===== src/rtl/rvj1_pkg.sv =====
// rvj1_pkg: shared widths and write-back request type for the rvj1 core
package rvj1_pkg;
  localparam int REG_ADDR_WIDTH = 5;
  localparam int XLEN = 32;
  typedef struct packed {
    logic [REG_ADDR_WIDTH-1:0] addr;
    logic [XLEN-1:0] data;
  } wb_req_t;
endpackage


===== src/rtl/rr_pick.sv =====
// rr_pick: combinational round-robin pick of the first set request at or after ptr
module rr_pick #(
  parameter int N = 3,
  parameter int IW = $clog2(N)
) (
  input  logic [N-1:0]  req,
  input  logic [IW-1:0] ptr,
  output logic [N-1:0]  gnt,
  output logic [IW-1:0] idx
);
  logic [IW-1:0] j;
  // scan farthest-first so the candidate nearest ptr is assigned last and wins
  always_comb begin
    gnt = '0;
    idx = '0;
    j = '0;
    for (int k = N - 1; k >= 0; k--) begin
      j = IW'((int'(ptr) + k) % N);
      if (req[j]) begin
        gnt = '0;
        gnt[j] = 1'b1;
        idx = j;
      end
    end
  end
endmodule


===== src/rtl/rf_wb_arbiter.sv =====
// rf_wb_arbiter: round-robin sharing of the regfile write port among write-back sources
module rf_wb_arbiter
  import rvj1_pkg::*;
#(
  parameter int N_REQ = 3,
  parameter int DATA_WIDTH = XLEN,
  parameter int ADDR_WIDTH = REG_ADDR_WIDTH
) (
  input  logic                        clk,
  input  logic                        rst,
  input  logic [N_REQ-1:0]            req_valid,
  input  logic [N_REQ*ADDR_WIDTH-1:0] req_addr,
  input  logic [N_REQ*DATA_WIDTH-1:0] req_data,
  output logic [N_REQ-1:0]            req_ready,
  input  logic                        hold,
  output logic                        rf_we,
  output logic [ADDR_WIDTH-1:0]       rf_waddr,
  output logic [DATA_WIDTH-1:0]       rf_wdata,
  output logic [N_REQ-1:0]            last_grant
);
  localparam int IW = $clog2(N_REQ);
  logic [IW-1:0] ptr, idx;
  logic [N_REQ-1:0] gnt;
  logic xfer;
  logic [ADDR_WIDTH-1:0] win_addr;
  logic [DATA_WIDTH-1:0] win_data;
  rr_pick #(.N(N_REQ)) u_pick (
    .req (rst || hold ? '0 : req_valid),
    .ptr (ptr),
    .gnt (gnt),
    .idx (idx)
  );
  always_comb begin
    req_ready = gnt;
    xfer = |gnt;
    win_addr = req_addr[int'(idx)*ADDR_WIDTH +: ADDR_WIDTH];
    win_data = req_data[int'(idx)*DATA_WIDTH +: DATA_WIDTH];
  end
  always_ff @(posedge clk) begin
    if (rst) begin
      ptr <= '0;
      rf_we <= 1'b0;
      rf_waddr <= '0;
      rf_wdata <= '0;
      last_grant <= '0;
    end else begin
      rf_we <= xfer && (win_addr != '0);
      if (xfer) begin
        ptr <= (int'(idx) == N_REQ - 1) ? '0 : idx + 1'b1;
        rf_waddr <= win_addr;
        rf_wdata <= win_data;
        last_grant <= gnt;
      end
    end
  end
endmodule


===== config.mk =====
export PLATFORM = asap7
export DESIGN_NAME = rf_wb_arbiter
export DESIGN_NICKNAME = d
export VERILOG_FILES = /design/src/rtl/rvj1_pkg.sv /design/src/rtl/rr_pick.sv /design/src/rtl/rf_wb_arbiter.sv
export SDC_FILE = /design/constraint.sdc
export NUM_CORES = 1
export LEC_CHECK = 0
export ABC_AREA = 1
export BUFFER_PORTS_ARGS = -buffer_cell BUFx4_ASAP7_75t_R
export CORE_AREA = 1 1 17.1 9.3
export CORNER = BC
export DETAILED_ROUTE_END_ITERATION = 6
export DIE_AREA = 0 0 18.1 10.3
export PLACE_DENSITY = 0.69
export SLEW_MARGIN = 20
export SYNTH_ARGS = -nofsm -noshare
export SYNTH_HDL_FRONTEND = slang
export SYNTH_SLANG_ARGS = --single-unit
export TNS_END_PERCENT = 100

===== constraint.sdc =====
# times in ps, capacitances in fF
create_clock -name clk -period 285 [get_ports clk]
set_input_delay 28.5 -clock clk [delete_from_list [all_inputs] [get_ports clk]]
set_output_delay 28.5 -clock clk [all_outputs]
set_load 1 [all_outputs]

== Word-level counts from Yosys, hierarchy flattened ==
Cells that the tools add are included.

* Logic and storage cells: 48
* Output and inout port bits: 44
* Input bits: 117
* Flip-flop bits (word level): 43

* Add/sub/neg operators: 3
* Multiplexer cells: 20
* Shifts and indexed selects: 2
* Reduce and logical (&&, ||, !) cells: 7
* Div/mod/pow operators: 3
* Magnitude comparators: 6
* Eq/ne operators: 1
* Multipliers: 1

{| class="wikitable"
|+ Operator list
! operator !! number
|-
| 96-bit by 8-bit indexed part select with 32-bit output || 1
|-
| 32-bit by 3-bit modulo with 32-bit output (second input constant) || 2
|-
| 3-bit by 3-bit modulo with 32-bit output (second input constant) || 1
|-
| 15-bit by 6-bit indexed part select with 5-bit output || 1
|-
| 3-bit 2-to-1 mux || 4
|-
| 2-bit by 3-bit < comparator with 1-bit output (second input constant) || 3
|-
| 2-bit 2-to-1 mux || 4
|-
| 1-bit binary-select mux with 2-bit select || 3
|-
| 1-bit demux with 2-bit select || 3
|-
| 2-bit by 1-bit greater-or-equal comparator with 1-bit output (second input constant) || 3
|-
| 1-bit 2-to-1 mux || 6
|-
| 2-bit by 3-bit multiplier with 5-bit output (second input constant) || 1
|-
| 5-bit nonzero test || 1
|-
| 1-bit logical AND || 4
|-
| 2-bit by 1-bit adder with 3-bit output (second input constant) || 1
|-
| 2-bit by 2-bit adder with 3-bit output (second input constant) || 1
|-
| 3-bit OR reduction || 1
|-
| 2-bit by 1-bit adder with 2-bit output (second input constant) || 1
|-
| 2-bit == test (second input constant) || 1
|-
| 1-bit logical OR || 1
|}

== Logic depth before layout (Yosys ltp) ==
Gate-level depths: netlist of run 1.

* Depth after elaboration: 11
* Depth in mapped cells: 12
* Depth with buffers taken out: 11

== Hierarchy ==
Synthesis of run 1 repeated with hierarchy kept, for this count alone.

* Cell total of the unflattened synthesis: 340
* Area, all modules: 40.678 µm²

{| class="wikitable"
|+ Modules (own cells, without submodules)
! module !! times used !! cells each !! sequential area each (µm²) !! area each (µm²)
|-
| rf_wb_arbiter || 1 || 311 || 12.539 || 37.748
|-
| rr_pick || 1 || 29 || 0.000 || 2.931
|}

== Worst setup path before layout of run 1 ==
No wires, ideal clock.

* Path type: register to register
* Start point: reg ptr[0]
* End point: reg rf_wdata[16]
* Clock period less this slack: 224.7 ps
* Required time: 269.7 ps
* Setup time: 15.3 ps
* Path buffers: 2
* Setup slack: 60.3 ps
* Cell stages (with the launch flop): 13
* Arrival time: 209.4 ps
* Cell sequence: DFFHQNx1 INVx1 NOR2x1 INVx1 NOR2x1 NOR2x1 NAND2x2 BUFx3 BUFx3 OA21x2 OA21x2 NOR2x1 NOR2x1

* Cells in the longest elaborated chain, start to end: 10
* Elaborated cells on any way between the ends: 34
* Classes of those cells: 2 x add/sub; 3 x div; 6 x order compare; 1 x shift; 18 x mux; 4 x reduce/logical

{| class="wikitable"
|+ RTL lines
! item !! line !! text
|-
| start: declaration || rf_wb_arbiter.sv:22 || <nowiki>logic [IW-1:0] ptr, idx;</nowiki>
|-
| start signal: assignment || rf_wb_arbiter.sv:49 || <nowiki>ptr <= (int'(idx) == N_REQ - 1) ? '0 : idx + 1'b1;</nowiki>
|-
| parallel branches: the longest is 10 deep, another holds 32-bit by 3-bit modulo with 32-bit output || - ||
|-
| end signal: assignment || rf_wb_arbiter.sv:51 || <nowiki>rf_wdata <= win_data;</nowiki>
|-
| end: declaration || rf_wb_arbiter.sv:18 || <nowiki>output logic [DATA_WIDTH-1:0] rf_wdata,</nowiki>
|}

Parallel ways; which one is timed is not known. The select of a mux whose other input is x is not followed.
A chain may end at the register's enable or synchronous reset.

== Worst setup path in the final report of run 1 ==
* Start point: reg ptr[0]
* End point: out req_ready[2]

* Cells in the longest elaborated chain, start to end: 9
* Elaborated cells on any way between the ends: 29
* Classes of those cells: 2 x add/sub; 3 x div; 6 x order compare; 15 x mux; 3 x reduce/logical

{| class="wikitable"
|+ RTL lines
! item !! line !! text
|-
| 2-bit by 2-bit adder with 3-bit output || rr_pick.sv:18 || <nowiki>j = IW'((int'(ptr) + k) % N);</nowiki>
|-
| 32-bit by 3-bit modulo with 32-bit output || rr_pick.sv:18 ||
|-
| 2-bit by 3-bit < comparator with 1-bit output (not written as such) / 2-bit by 1-bit greater-or-equal comparator with 1-bit output (equally long branches) || rr_pick.sv:21 || <nowiki>gnt[j] = 1'b1;</nowiki>
|-
| 1-bit logical AND (not written as such) || rr_pick.sv:21 ||
|-
| 1-bit 2-to-1 mux (not written as such) || rr_pick.sv:21 ||
|-
| 1-bit demux with 2-bit select || rr_pick.sv:21 ||
|-
| 3-bit 2-to-1 mux (2 in series) || rr_pick.sv:19 || <nowiki>if (req[j]) begin</nowiki>
|-
| 3-bit 2-to-1 mux (*) || rr_pick.sv:19 ||
|-
| end: declaration || rf_wb_arbiter.sv:14 || <nowiki>output logic [N_REQ-1:0] req_ready,</nowiki>
|}

Mark *: on every way between the ends. The rest lies on a longest branch, timed or not. The select of a mux whose other input is x is not followed.

==> run_results.csv, run 1 <==
group,metric,value,unit
sta,layout_min_cycle_time,274.6,ps
grt,grt_pass1_vias,3696,
routing,routed_wl,1.230,mm
synthesis,async_reset_ff_share,0,%
clocking,cts_made_buffers,5,
synthesis,syn_nets,525,
worst_setup_path,path_class,"reg2out",
synthesis,synth_top_area_share,27.47,%
placed_design,routabilityCongestion,0.5583,
worst_setup_path,rr_endpoint,"rf_wdata[26]$_SDFFE_PP0P_",
routing,drtIter0Drc,78,
sta,worst_pin_slew,70.04,ps
layout,fillers,682,
floorplan,fp.dieW,18.10,um
hold_path,whs_endpoint,"last_grant[2]$_SDFFE_PP0P_",
hold_path,whs_path_depth,3,
synthesis,yosys_warnings,1,
routing,drtAntennaViolNets,0,
layout,nNetsFinal,680,
hold_path,hp-class,"in2reg",
floorplan,ioPinCount,161,
synthesis,synth_cells,408,
worst_setup_path,start_kind,"flop",
sta,rsz0062_at_grt,"false",
routing,wl_m2,523,um
power,p_leak,41.85,nW
placed_design,hpwl,1.007,mm
run,cap_viol_max_count,0,
sta,fin_setup_tns,0,ps
layout,fin_area,62.87,um^2
sta,finalMaxSlewViolations,0,
sta,hold_viol,0,
clocking,cts.path.max_buffers,2,
layout,final_layout_size_suffix_gt1_share,45.37,%
grt,m3_usage,11.15,%
routing,wire_per_inst,1.977,um
synthesis,synth_ff_type,"DFFHQNx1",
synthesis,yosysSeqAreaShare,27.47,%
grt,grt_max_degree,31,
worst_setup_path,r2r-start,"ptr[0]$_SDFFE_PP0P_",
outcome,status,"completed",
synthesis,yosysMostFrequentCell,"NOR2x1",
sta,timing.fmax,3.642,GHz
grt,gr-usage-m2,20.20,%
clocking,path_clk_slew,18,ps
floorplan,core,129.9,um^2
layout,n_antenna_cell,0,
synthesis,synth_area,44.59,um^2
clocking,root_buffer,"BUFx4",
worst_setup_path,crit_required,257,ps
sta,finClkSkew,1.759,ps
worst_setup_path,critPathMaxFanout,11,
routing,num_vias,3864,
clocking,clkLatencyLatePin,42,ps
worst_setup_path,worstRegToRegCells,13,
clocking,cts_tree,"done",
synthesis,synth-seq-cells,42,
layout,register_area,12.25,um^2
worst_setup_path,arrival,246,ps
power,cellPowerDensity,10710,nW/um^2
routing,dr_wl_m4,213,um
grt,gr-total-overflow,0,
grt,grt_util_m4,5.703,%
clocking,h-tree-depth,2,
grt,grt_usage,7.940,%
grt,busiest_layer,"M2",
routing,drc,0,
synthesis,yosysUniqueCellTypes,18,
routing,wl_m3,427,um
sta,slew_headroom,78.11,%
hold_path,holdCritStartpoint,"rst",
synthesis,synth.avg_cell_area,0.1093,um^2
floorplan,rows,30,
floorplan,fp.dieH,10.30,um
layout,fin_cells,622,
floorplan,dieArea,186.4,um^2
clocking,post_cts_resized,0,
placed_design,dpl.cell_count,614,
clocking,cts.sinks,42,
placed_design,postPlaceCellArea,62.08,um^2
synthesis,synthTopCellsByArea,"DFFHQNx1 27%, NOR2x1 16%, OA21x2 15%, NAND2x1 14%, OAI21x1 12%",
worst_setup_path,r2r_slack,14,ps
worst_setup_path,endpoint_kind,"output pin",
power,vdd_drop_max,0.002904,V
grt,grt_pass1_wl,1.862,mm
placed_design,numPortBuffers,160,
sta,setup_viol,0,
routing,first_pass_iters,2,
routing,routed_via_density,6.212,
sta,timing.final.crit_share,96.34,%
synthesis,ys_top_cells_by_count,"80 x NOR2x1, 72 x NAND2x1, 67 x OA21x2",
layout,multiInputGateArea,27.86,um^2
floorplan,start_util,34.32,%
synthesis,yosysTopAreaCell,"DFFHQNx1",
layout,syn2layout_area_growth,41.01,%
## logic make-up (layout without fill, tap and decap cells)
group / after synthesis / in the layout / synth area share (%)
flops: 42 / 42 / 27.47
simple gates: 158 / 158 / 31.56
buf+inv: 82 / 236 / 10.04
xor+xnor: 1 / 1 / 0.3597
compound gates: 125 / 125 / 30.58
## power breakdown
group	leakage (nW)	switching (mW)	total, mW	internal, mW
logic	34.6	0.135	0.289	0.154
clock network	0.468	0.0713	0.122	0.0508
registers	6.79	0.00660	0.262	0.255
total	41.8	0.212	0.673	0.461
## per-stage QoR
stage	worst slack, ps	hold slack (ps)	power (mW)	utilization [%]
5_1_grt	0.8870	8.831	0.6946	48.40
3_3_place_gp	31.31	44.15	0.5574	47.79
3_5_place_dp	22.52	44.48	0.5597	47.79
4_1_cts	10.37	8.941	0.6773	48.40
2_1_floorplan	60.26	23.23	0.4416	-
6_report	10.43	10.33	0.6731	48.40
## placed cells by master (no fill, tap or decap), drive strengths merged
| master | count |
|---|---|
| AOI21 | 10 |
| OAI22 | 2 |
| XOR2 | 1 |
| AND2 | 1 |
| AO21 | 1 |
| OAI21 | 45 |
| DFFHQN | 42 |
| NAND2 | 74 |
| BUF | 180 |
| NOR2 | 81 |
| AND3 | 1 |
| NOR3 | 1 |
| OA21 | 67 |
| INV | 56 |
## state kept, by name, indices dropped and copies added (netlist names)
register and flops:
rf_waddr 5, last_grant 2, rf_wdata 32, rf_we 1
ptr 2
## metal layers
| metal | share of wire (%) | vias to the layer above |
|---|---|---|
| M1 | - | 1578 |
| M2 | 43 | 1934 |
| M3 | 35 | 278 |
| M4 | 17 | 74 |
| M5 | 5.3 | 0 |
| M6 | 0 | 0 |
| M7 | 0 | - |
## worst max-delay path, stage by stage (launching register included)
cell and delay, ps:
DFFHQNx1 45, INVx1 14, NOR2x1 15, INVx1 11, NOR2x1 14, AOI21x1 37, INVx2 13, BUFx3 25
BUFx4 25
## repair_timing
action | CTS | global route
setup buffers | 1 | 0
hold buffers | 1 | 0
hold endpoints to repair | 2 | 0
endpoints found under the setup margin | 1 | 0
## worst max path at each step
stage                              from  slack, ps  depth (start not counted)                        end
floorplan           ptr[0]$_SDFFE_PP0P_         60                         12  rf_wdata[16]$_SDFFE_PP0P_
global placement    ptr[0]$_SDFFE_PP0P_         31                         12  rf_wdata[26]$_SDFFE_PP0P_
detailed placement  ptr[0]$_SDFFE_PP0P_         23                         12  rf_wdata[26]$_SDFFE_PP0P_
CTS                 ptr[0]$_SDFFE_PP0P_         10                          8               req_ready[2]
global route        ptr[0]$_SDFFE_PP0P_        0.9                          8               req_ready[2]
finish              ptr[0]$_SDFFE_PP0P_         10                          8               req_ready[2]
## area by class of cell
cell class	count	area share, %
Tap cell	60	2.783
Timing Repair Buffer	174	28.46
Inverter	56	3.966
Sequential cell	42	19.48
Clock buffer	6	0.9972
Multi-Input combinational cell	284	44.32
Note: power is estimated with default switching activity, not from simulation.
==> run 2: changes to the inputs <==
--- a/config.mk
+++ b/config.mk
@@ -5,12 +5,11 @@
 export SDC_FILE = /design/constraint.sdc
 export NUM_CORES = 1
 export LEC_CHECK = 0
-export ABC_AREA = 1
 export BUFFER_PORTS_ARGS = -buffer_cell BUFx4_ASAP7_75t_R
-export CORE_AREA = 1 1 17.1 9.3
+export CORE_AREA = 1 1 16.8 9.2
 export CORNER = BC
 export DETAILED_ROUTE_END_ITERATION = 6
-export DIE_AREA = 0 0 18.1 10.3
+export DIE_AREA = 0 0 17.8 10.2
 export PLACE_DENSITY = 0.69
 export SLEW_MARGIN = 20
 export SYNTH_ARGS = -nofsm -noshare
==> run 2 against run 1 <==
  * Critical path depth shrank 2
  * Non-clock buffer count shrank 6
  * Synthesized cell count shrank 8.6%
  * Power shrank 18%
  * Cell count shrank 7.7%
  * Sequential power shrank 6%
==> run_results.csv, run 2 <==
group,metric,value,unit
outcome,status,"completed",
sta,fin_setup_tns,0,ps
sta,timing.fmax,3.586,GHz
synthesis,synth-seq-cells,42,
sta,finClkSkew,2.179,ps
layout,final_cell_mix,"165 x BUFx4, 73 x OA211x2, 45 x INVx1",
synthesis,synth.avg_cell_area,0.1147,um^2
floorplan,fp.dieW,17.80,um
layout,syn2layout_area_growth,38.81,%
clocking,cts_made_buffers,5,
sta,slew_headroom,62.44,%
routing,first_pass_iters,4,
grt,grt_pass1_wl,2.010,mm
run,cap_viol_max_count,0,
routing,wl_m3,462,um
synthesis,synth_cells,373,
synthesis,yosysTopAreaCell,"DFFHQNx1",
synthesis,async_reset_ff_share,0,%
power,cellPowerDensity,9335,nW/um^2
clocking,root_buffer,"BUFx4",
layout,final_layout_size_suffix_gt1_share,66.15,%
clocking,post_cts_resized,0,
sta,setup_viol,0,
routing,wire_per_inst,2.300,um
synthesis,yosys_warnings,1,
grt,gr-total-overflow,0,
worst_setup_path,crit_required,257,ps
floorplan,core,127.7,um^2
layout,final_common_cell,"BUFx4",
floorplan,dieArea,181.6,um^2
routing,top_layer,"M5",
synthesis,yosysUniqueCellTypes,24,
placed_design,routabilityCongestion,0.5457,
hold_path,hp-class,"in2reg",
clocking,h-tree-depth,2,
worst_setup_path,path_class,"reg2out",
worst_setup_path,critPathMaxFanout,38,
sta,timing.final.crit_share,97.84,%
layout,largest_reg_flops,32,
synthesis,synth_ff_type,"DFFHQNx1",
layout,fin_cells,574,
synthesis,synthTopCellsByArea,"DFFHQNx1 29%, OA211x2 20%, OA21x2 10%, NOR2x1 8.0%, OR2x2 7.6%",
synthesis,ys_top_cells_by_count,"73 x OA211x2, 45 x INVx1, 42 x DFFHQNx1, 42 x OA21x2, 39 x NOR2x1",
layout,regMostFlops,"rf_wdata",
floorplan,ioPinCount,161,
routing,drc,0,
routing,wl_m2,584,um
layout,nNetsFinal,630,
routing,num_vias,4061,
worst_setup_path,endpoint_kind,"output pin",
grt,grt_pass1_vias,3996,
routing,drtAntennaViolNets,0,
sta,hold_viol,0,
placed_design,dpl.cell_count,565,
floorplan,rows,30,
clocking,cts.path.max_buffers,2,
clocking,clkLatencyLatePin,43,ps
sta,finalMaxSlewViolations,0,
clocking,path_clk_slew,19,ps
power,vdd_drop_max,0.002513,V
sta,layout_min_cycle_time,278.8,ps
placed_design,hpwl,954.2,um
synthesis,synth_area,42.79,um^2
clocking,cts_tree,"done",
synthesis,syn_nets,490,
placed_design,numPortBuffers,160,
routing,routed_wl,1.320,mm
clocking,cts_hold_buf,0,
synthesis,synth_top_area_share,28.62,%
clocking,cts.sinks,42,
synthesis,yosysSeqAreaShare,28.62,%
grt,grt_max_degree,43,
worst_setup_path,start_kind,"flop",
floorplan,start_util,33.50,%
layout,reg_top3,"rf_wdata: 32 flops, rf_waddr: 5 flops",
grt,grt_usage,8.852,%
synthesis,yosysMostFrequentCell,"OA211x2",
clocking,postCtsSetupBuffers,0,
routing,dr_wl_m4,208,um
floorplan,fp.dieH,10.20,um
power,p_leak,41.90,nW
routing,routed_via_density,7.075,
worst_setup_path,arrival,250,ps
sta,worst_pin_slew,120.2,ps
sta,rsz0062_at_grt,"false",
layout,n_antenna_cell,0,
routing,drtIter0Drc,104,
[run 2: worst paths after layout]
check,start,endpoint,slack (ps),cells after the start
worst max-delay path,ptr[0]$_SDFFE_PP0P_,req_ready[0],6,6
worst min-delay path,hold,last_grant[0]$_SDFFE_PP0P_,27,4
worst max register to register,ptr[1]$_SDFFE_PP0P_,rf_wdata[31]$_SDFFE_PP0P_,57,6
worst min register to register,rf_wdata[7]$_SDFFE_PP0P_,rf_wdata[7]$_SDFFE_PP0P_,53,2
[run 2: layout make-up]
cell class | instances | area (um^2)
Clock buffer | 7 | 0.6561
Clock inverter | 1 | 0.07290
Fill cell | 685 | 68.32
Inverter | 47 | 2.085
Multi-Input combinational cell | 249 | 25.50
Sequential cell | 42 | 12.25
Tap cell | 60 | 1.750
Timing Repair Buffer | 168 | 17.09
[run 2: critical path, cell delays in order (launching register included)]
cell and delay, ps:
DFFHQNx1 46, INVx1 20, BUFx3 36, OA211x2 41, OR5x1 32, INVx1 11, BUFx4 20
[run 2: through the flow]
stage | hold WS [ps] | total power, mW | util, % | cell area (um^2) | setup WS, ps
2_1_floorplan | 48.40 | 0.3471 | - | 42.79 | 83.64
3_3_place_gp | 53.03 | 0.4300 | 45.84 | 58.55 | 24.19
3_5_place_dp | 52.89 | 0.4309 | 45.84 | 58.55 | 16.97
4_1_cts | 26.23 | 0.5559 | 46.51 | 59.40 | 6.033
5_1_grt | 25.21 | 0.5708 | 46.51 | 59.40 | 0.9475
6_report | 26.77 | 0.5545 | 46.51 | 59.40 | 6.170
[run 2: power by group]
group	internal, mW	total, mW	switching, mW
combinational	0.114	0.178	0.0633
clock	0.0531	0.131	0.0781
sequential	0.237	0.246	0.00855
[run 2: cell families (layout without fill, tap and decap cells)]
| family | Yosys count | in the layout | share of synthesized area (%) |
|---|---|---|---|
| AO/OA/AOI/OAI | 161 | 162 | 41.33 |
| flip-flops | 42 | 42 | 28.62 |
| AND/OR/NAND/NOR | 87 | 87 | 17.99 |
| buffers and inverters | 83 | 223 | 12.06 |
[run 2: layer usage]
layer | track usage (%) | up-vias
M4 | 5.910 | 78
M6 | 0 | 0
M2 | 21.73 | 2082
M3 | 13.44 | 334
M7 | 0 | -
M1 | - | 1567
M5 | 2.531 | 0
==> run 3: changes to the inputs <==
--- a/config.mk
+++ b/config.mk
@@ -6,11 +6,11 @@
 export NUM_CORES = 1
 export LEC_CHECK = 0
 export BUFFER_PORTS_ARGS = -buffer_cell BUFx4_ASAP7_75t_R
-export CORE_AREA = 1 1 16.8 9.2
+export CORE_AREA = 1 1 13.5 11.2
 export CORNER = BC
 export DETAILED_ROUTE_END_ITERATION = 6
-export DIE_AREA = 0 0 17.8 10.2
-export PLACE_DENSITY = 0.69
+export DIE_AREA = 0 0 14.5 12.2
+export PLACE_DENSITY = 0.7
 export SLEW_MARGIN = 20
 export SYNTH_ARGS = -nofsm -noshare
 export SYNTH_HDL_FRONTEND = slang
==> constraint.sdc (replaced) <==
# times in ps, capacitances in fF
create_clock -name clk -period 285 [get_ports clk]
set_input_delay 28.5 -clock clk [delete_from_list [all_inputs] [get_ports clk]]
set_output_delay 28.5 -clock clk [all_outputs]
set_load 10 [all_outputs]
==> run 3 against run 2 <==
  * Clock-buffer cell count increased by 1
  * Register-to-register slack lost 5 ps
  * Critical path depth down 1
  * Sequential share of layout area down 0.27 points
  * Sequential power about the same
  * Non-clock buffer count is 2 higher
  * Clock skew decreased by 0.13 ps
  * First-iteration DRC count decreased by 41%
  * Cell count is 2.6% higher
  * Core utilization grew 1.8 points
  * Wire length is 8.7% lower
  * Combinational power increased by 21%
  * Largest power group unchanged
==> run_results.csv, run 3 (same netlist as run 2, synthesis figures left out) <==
group,metric,value,unit
worst_setup_path,crit_top_cell,"INVx2",
floorplan,start_util,34.34,%
sta,timing.final.crit_share,93.25,%
sta,finClkSkew,2.046,ps
layout,n_antenna_cell,0,
worst_setup_path,cpMaxStageDelayCell,"DFFHQNx1",
power,finalPower,0.6147,mW
floorplan,fp.dieH,12.20,um
clocking,path_clk_slew,19,ps
routing,drc,0,
placed_design,dpl.cell_count,581,
clocking,postCtsSetupBuffers,0,
layout,nNetsFinal,631,
placed_design,numPortBuffers,160,
clocking,cts.sinks,42,
layout,fillers,673,
sta,rsz0062_at_grt,"false",
worst_setup_path,critPathMaxFanout,40,
grt,grt_pass1_vias,3859,
grt,gr-total-overflow,0,
clocking,cts.path.max_buffers,2,
worst_setup_path,endpoint_kind,"output pin",
layout,final_common_cell,"BUFx4",
clocking,clkLatencyLatePin,42,ps
worst_setup_path,worstRegToRegCells,7,
routing,num_vias,4001,
power,vdd_drop_max,0.002464,V
layout,largest_reg_flops,32,
sta,fin_ws,19.23,ps
hold_path,whs_path_depth,4,
floorplan,ioPinCount,161,
layout,register_area,12.25,um^2
sta,timing.fmax,3.763,GHz
sta,slew_headroom,68.37,%
clocking,root_buffer,"BUFx4",
layout,syn2layout_area_growth,40.65,%
floorplan,dieArea,176.9,um^2
sta,setup_viol,0,
worst_setup_path,slowest_delay,52,ps
layout,fin_cells,589,
sta,fin_setup_tns,0,ps
routing,drtAntennaViolNets,0,
worst_setup_path,crit_chain,"INVx2 > OR3x1 > AO21x2 > INVx2 > BUFx4",
worst_setup_path,crit_required,257,ps
layout,final_cell_mix,"165 x BUFx4, 73 x OA211x2, 45 x INVx1",
outcome,status,"completed",
clocking,cts_tree,"done",
power,p_leak,42.45,nW
placed_design,dp_slack,46.86,ps
placed_design,hpwl,896.3,um
grt,grt_pass1_wl,1.877,mm
routing,drtIter0Drc,61,
floorplan,fp.dieW,14.50,um
worst_setup_path,path_class,"reg2out",
clocking,cts_hold_buf,0,
routing,wire_per_inst,2.046,um
grt,grt_max_degree,48,
worst_setup_path,start_kind,"flop",
sta,layout_min_cycle_time,265.8,ps
routing,first_pass_iters,3,
routing,routed_via_density,6.793,
floorplan,rows,37,
layout,final_layout_size_suffix_gt1_share,66.41,%
hold_path,hp-class,"in2reg",
worst_setup_path,arrival,237,ps
clocking,post_cts_resized,0,
routing,routed_wl,1.205,mm
floorplan,core,124.6,um^2
clocking,h-tree-depth,2,
sta,worst_pin_slew,101.2,ps
run,cap_viol_max_count,0,
placed_design,routabilityCongestion,0.5657,
grt,grt_usage,8.185,%
clocking,cts_made_buffers,5,
sta,hold_viol,0,
power,cellPowerDensity,10210,nW/um^2
layout,reg_top3,"rf_wdata: 32 flops, rf_waddr: 5 flops",
layout,multiInputGateArea,25.38,um^2
sta,finalMaxSlewViolations,0,
layout,regMostFlops,"rf_wdata",
==> run 3: changes by cell type in the layout (fill, tap and decap cells not counted) <==
cell,change
OAI21x1,-1
INVx3,-1
BUFx2,-1
BUFx4f,+1
BUFx6f,+2
BUFx12,+1
==> run 3: cell type report <==
class                   count  share of cell area, %
repair buffers            170                  28.88
inverters                  47                  3.464
flip-flops and latches     42                  20.35
well taps                  74                  3.585
clock buffers               8                  1.550
multi-input cells         248                  42.18
==> run 3: path summary, 6_finish.rpt <==
kind,from,endpoint,slack [ps]
max,ptr[1]$_SDFFE_PP0P_,req_ready[2],19
min,hold,ptr[0]$_SDFFE_PP0P_,27
max reg2reg,ptr[1]$_SDFFE_PP0P_,rf_we$_SDFF_PP0_,52
min reg2reg,rf_wdata[23]$_SDFFE_PP0P_,rf_wdata[23]$_SDFFE_PP0P_,53
==> run 3: report_power, final <==
part	switching [mW]	total [mW]	internal, mW
clock network	0.0739	0.153	0.0786
registers	0.00848	0.246	0.237
logic	0.100	0.216	0.116
total	0.183	0.615	0.432
==> run 3: layer usage <==
metal  track usage [%]  up-vias  wire length (um)
M1                   -     1567                 -
M2               20.14     2058               516
M3               13.76      295               471
M4               3.618       81               145
M5               2.897        0                72
M6                   0        0                 0
M7                   0        -                 0
==> run 3: critical path: cells and delay by family, from the launching register on <==
kind	cells	cell delay, ps
buffers and inverters	3	99
DFF	1	52
and+or+nand+nor	1	22
AOI/OAI and AO/OA	1	20
==> run 3: per-stage QoR <==
step	cell area (um^2)	hold slack [ps]	utilization, %
after floorplan	42.79	48.40	-
final	60.19	27.43	48.30
after CTS	60.19	25.97	48.30
after detailed placement	59.25	52.45	47.55
after global placement	59.25	52.70	47.55
after global routing	60.19	26.10	48.30
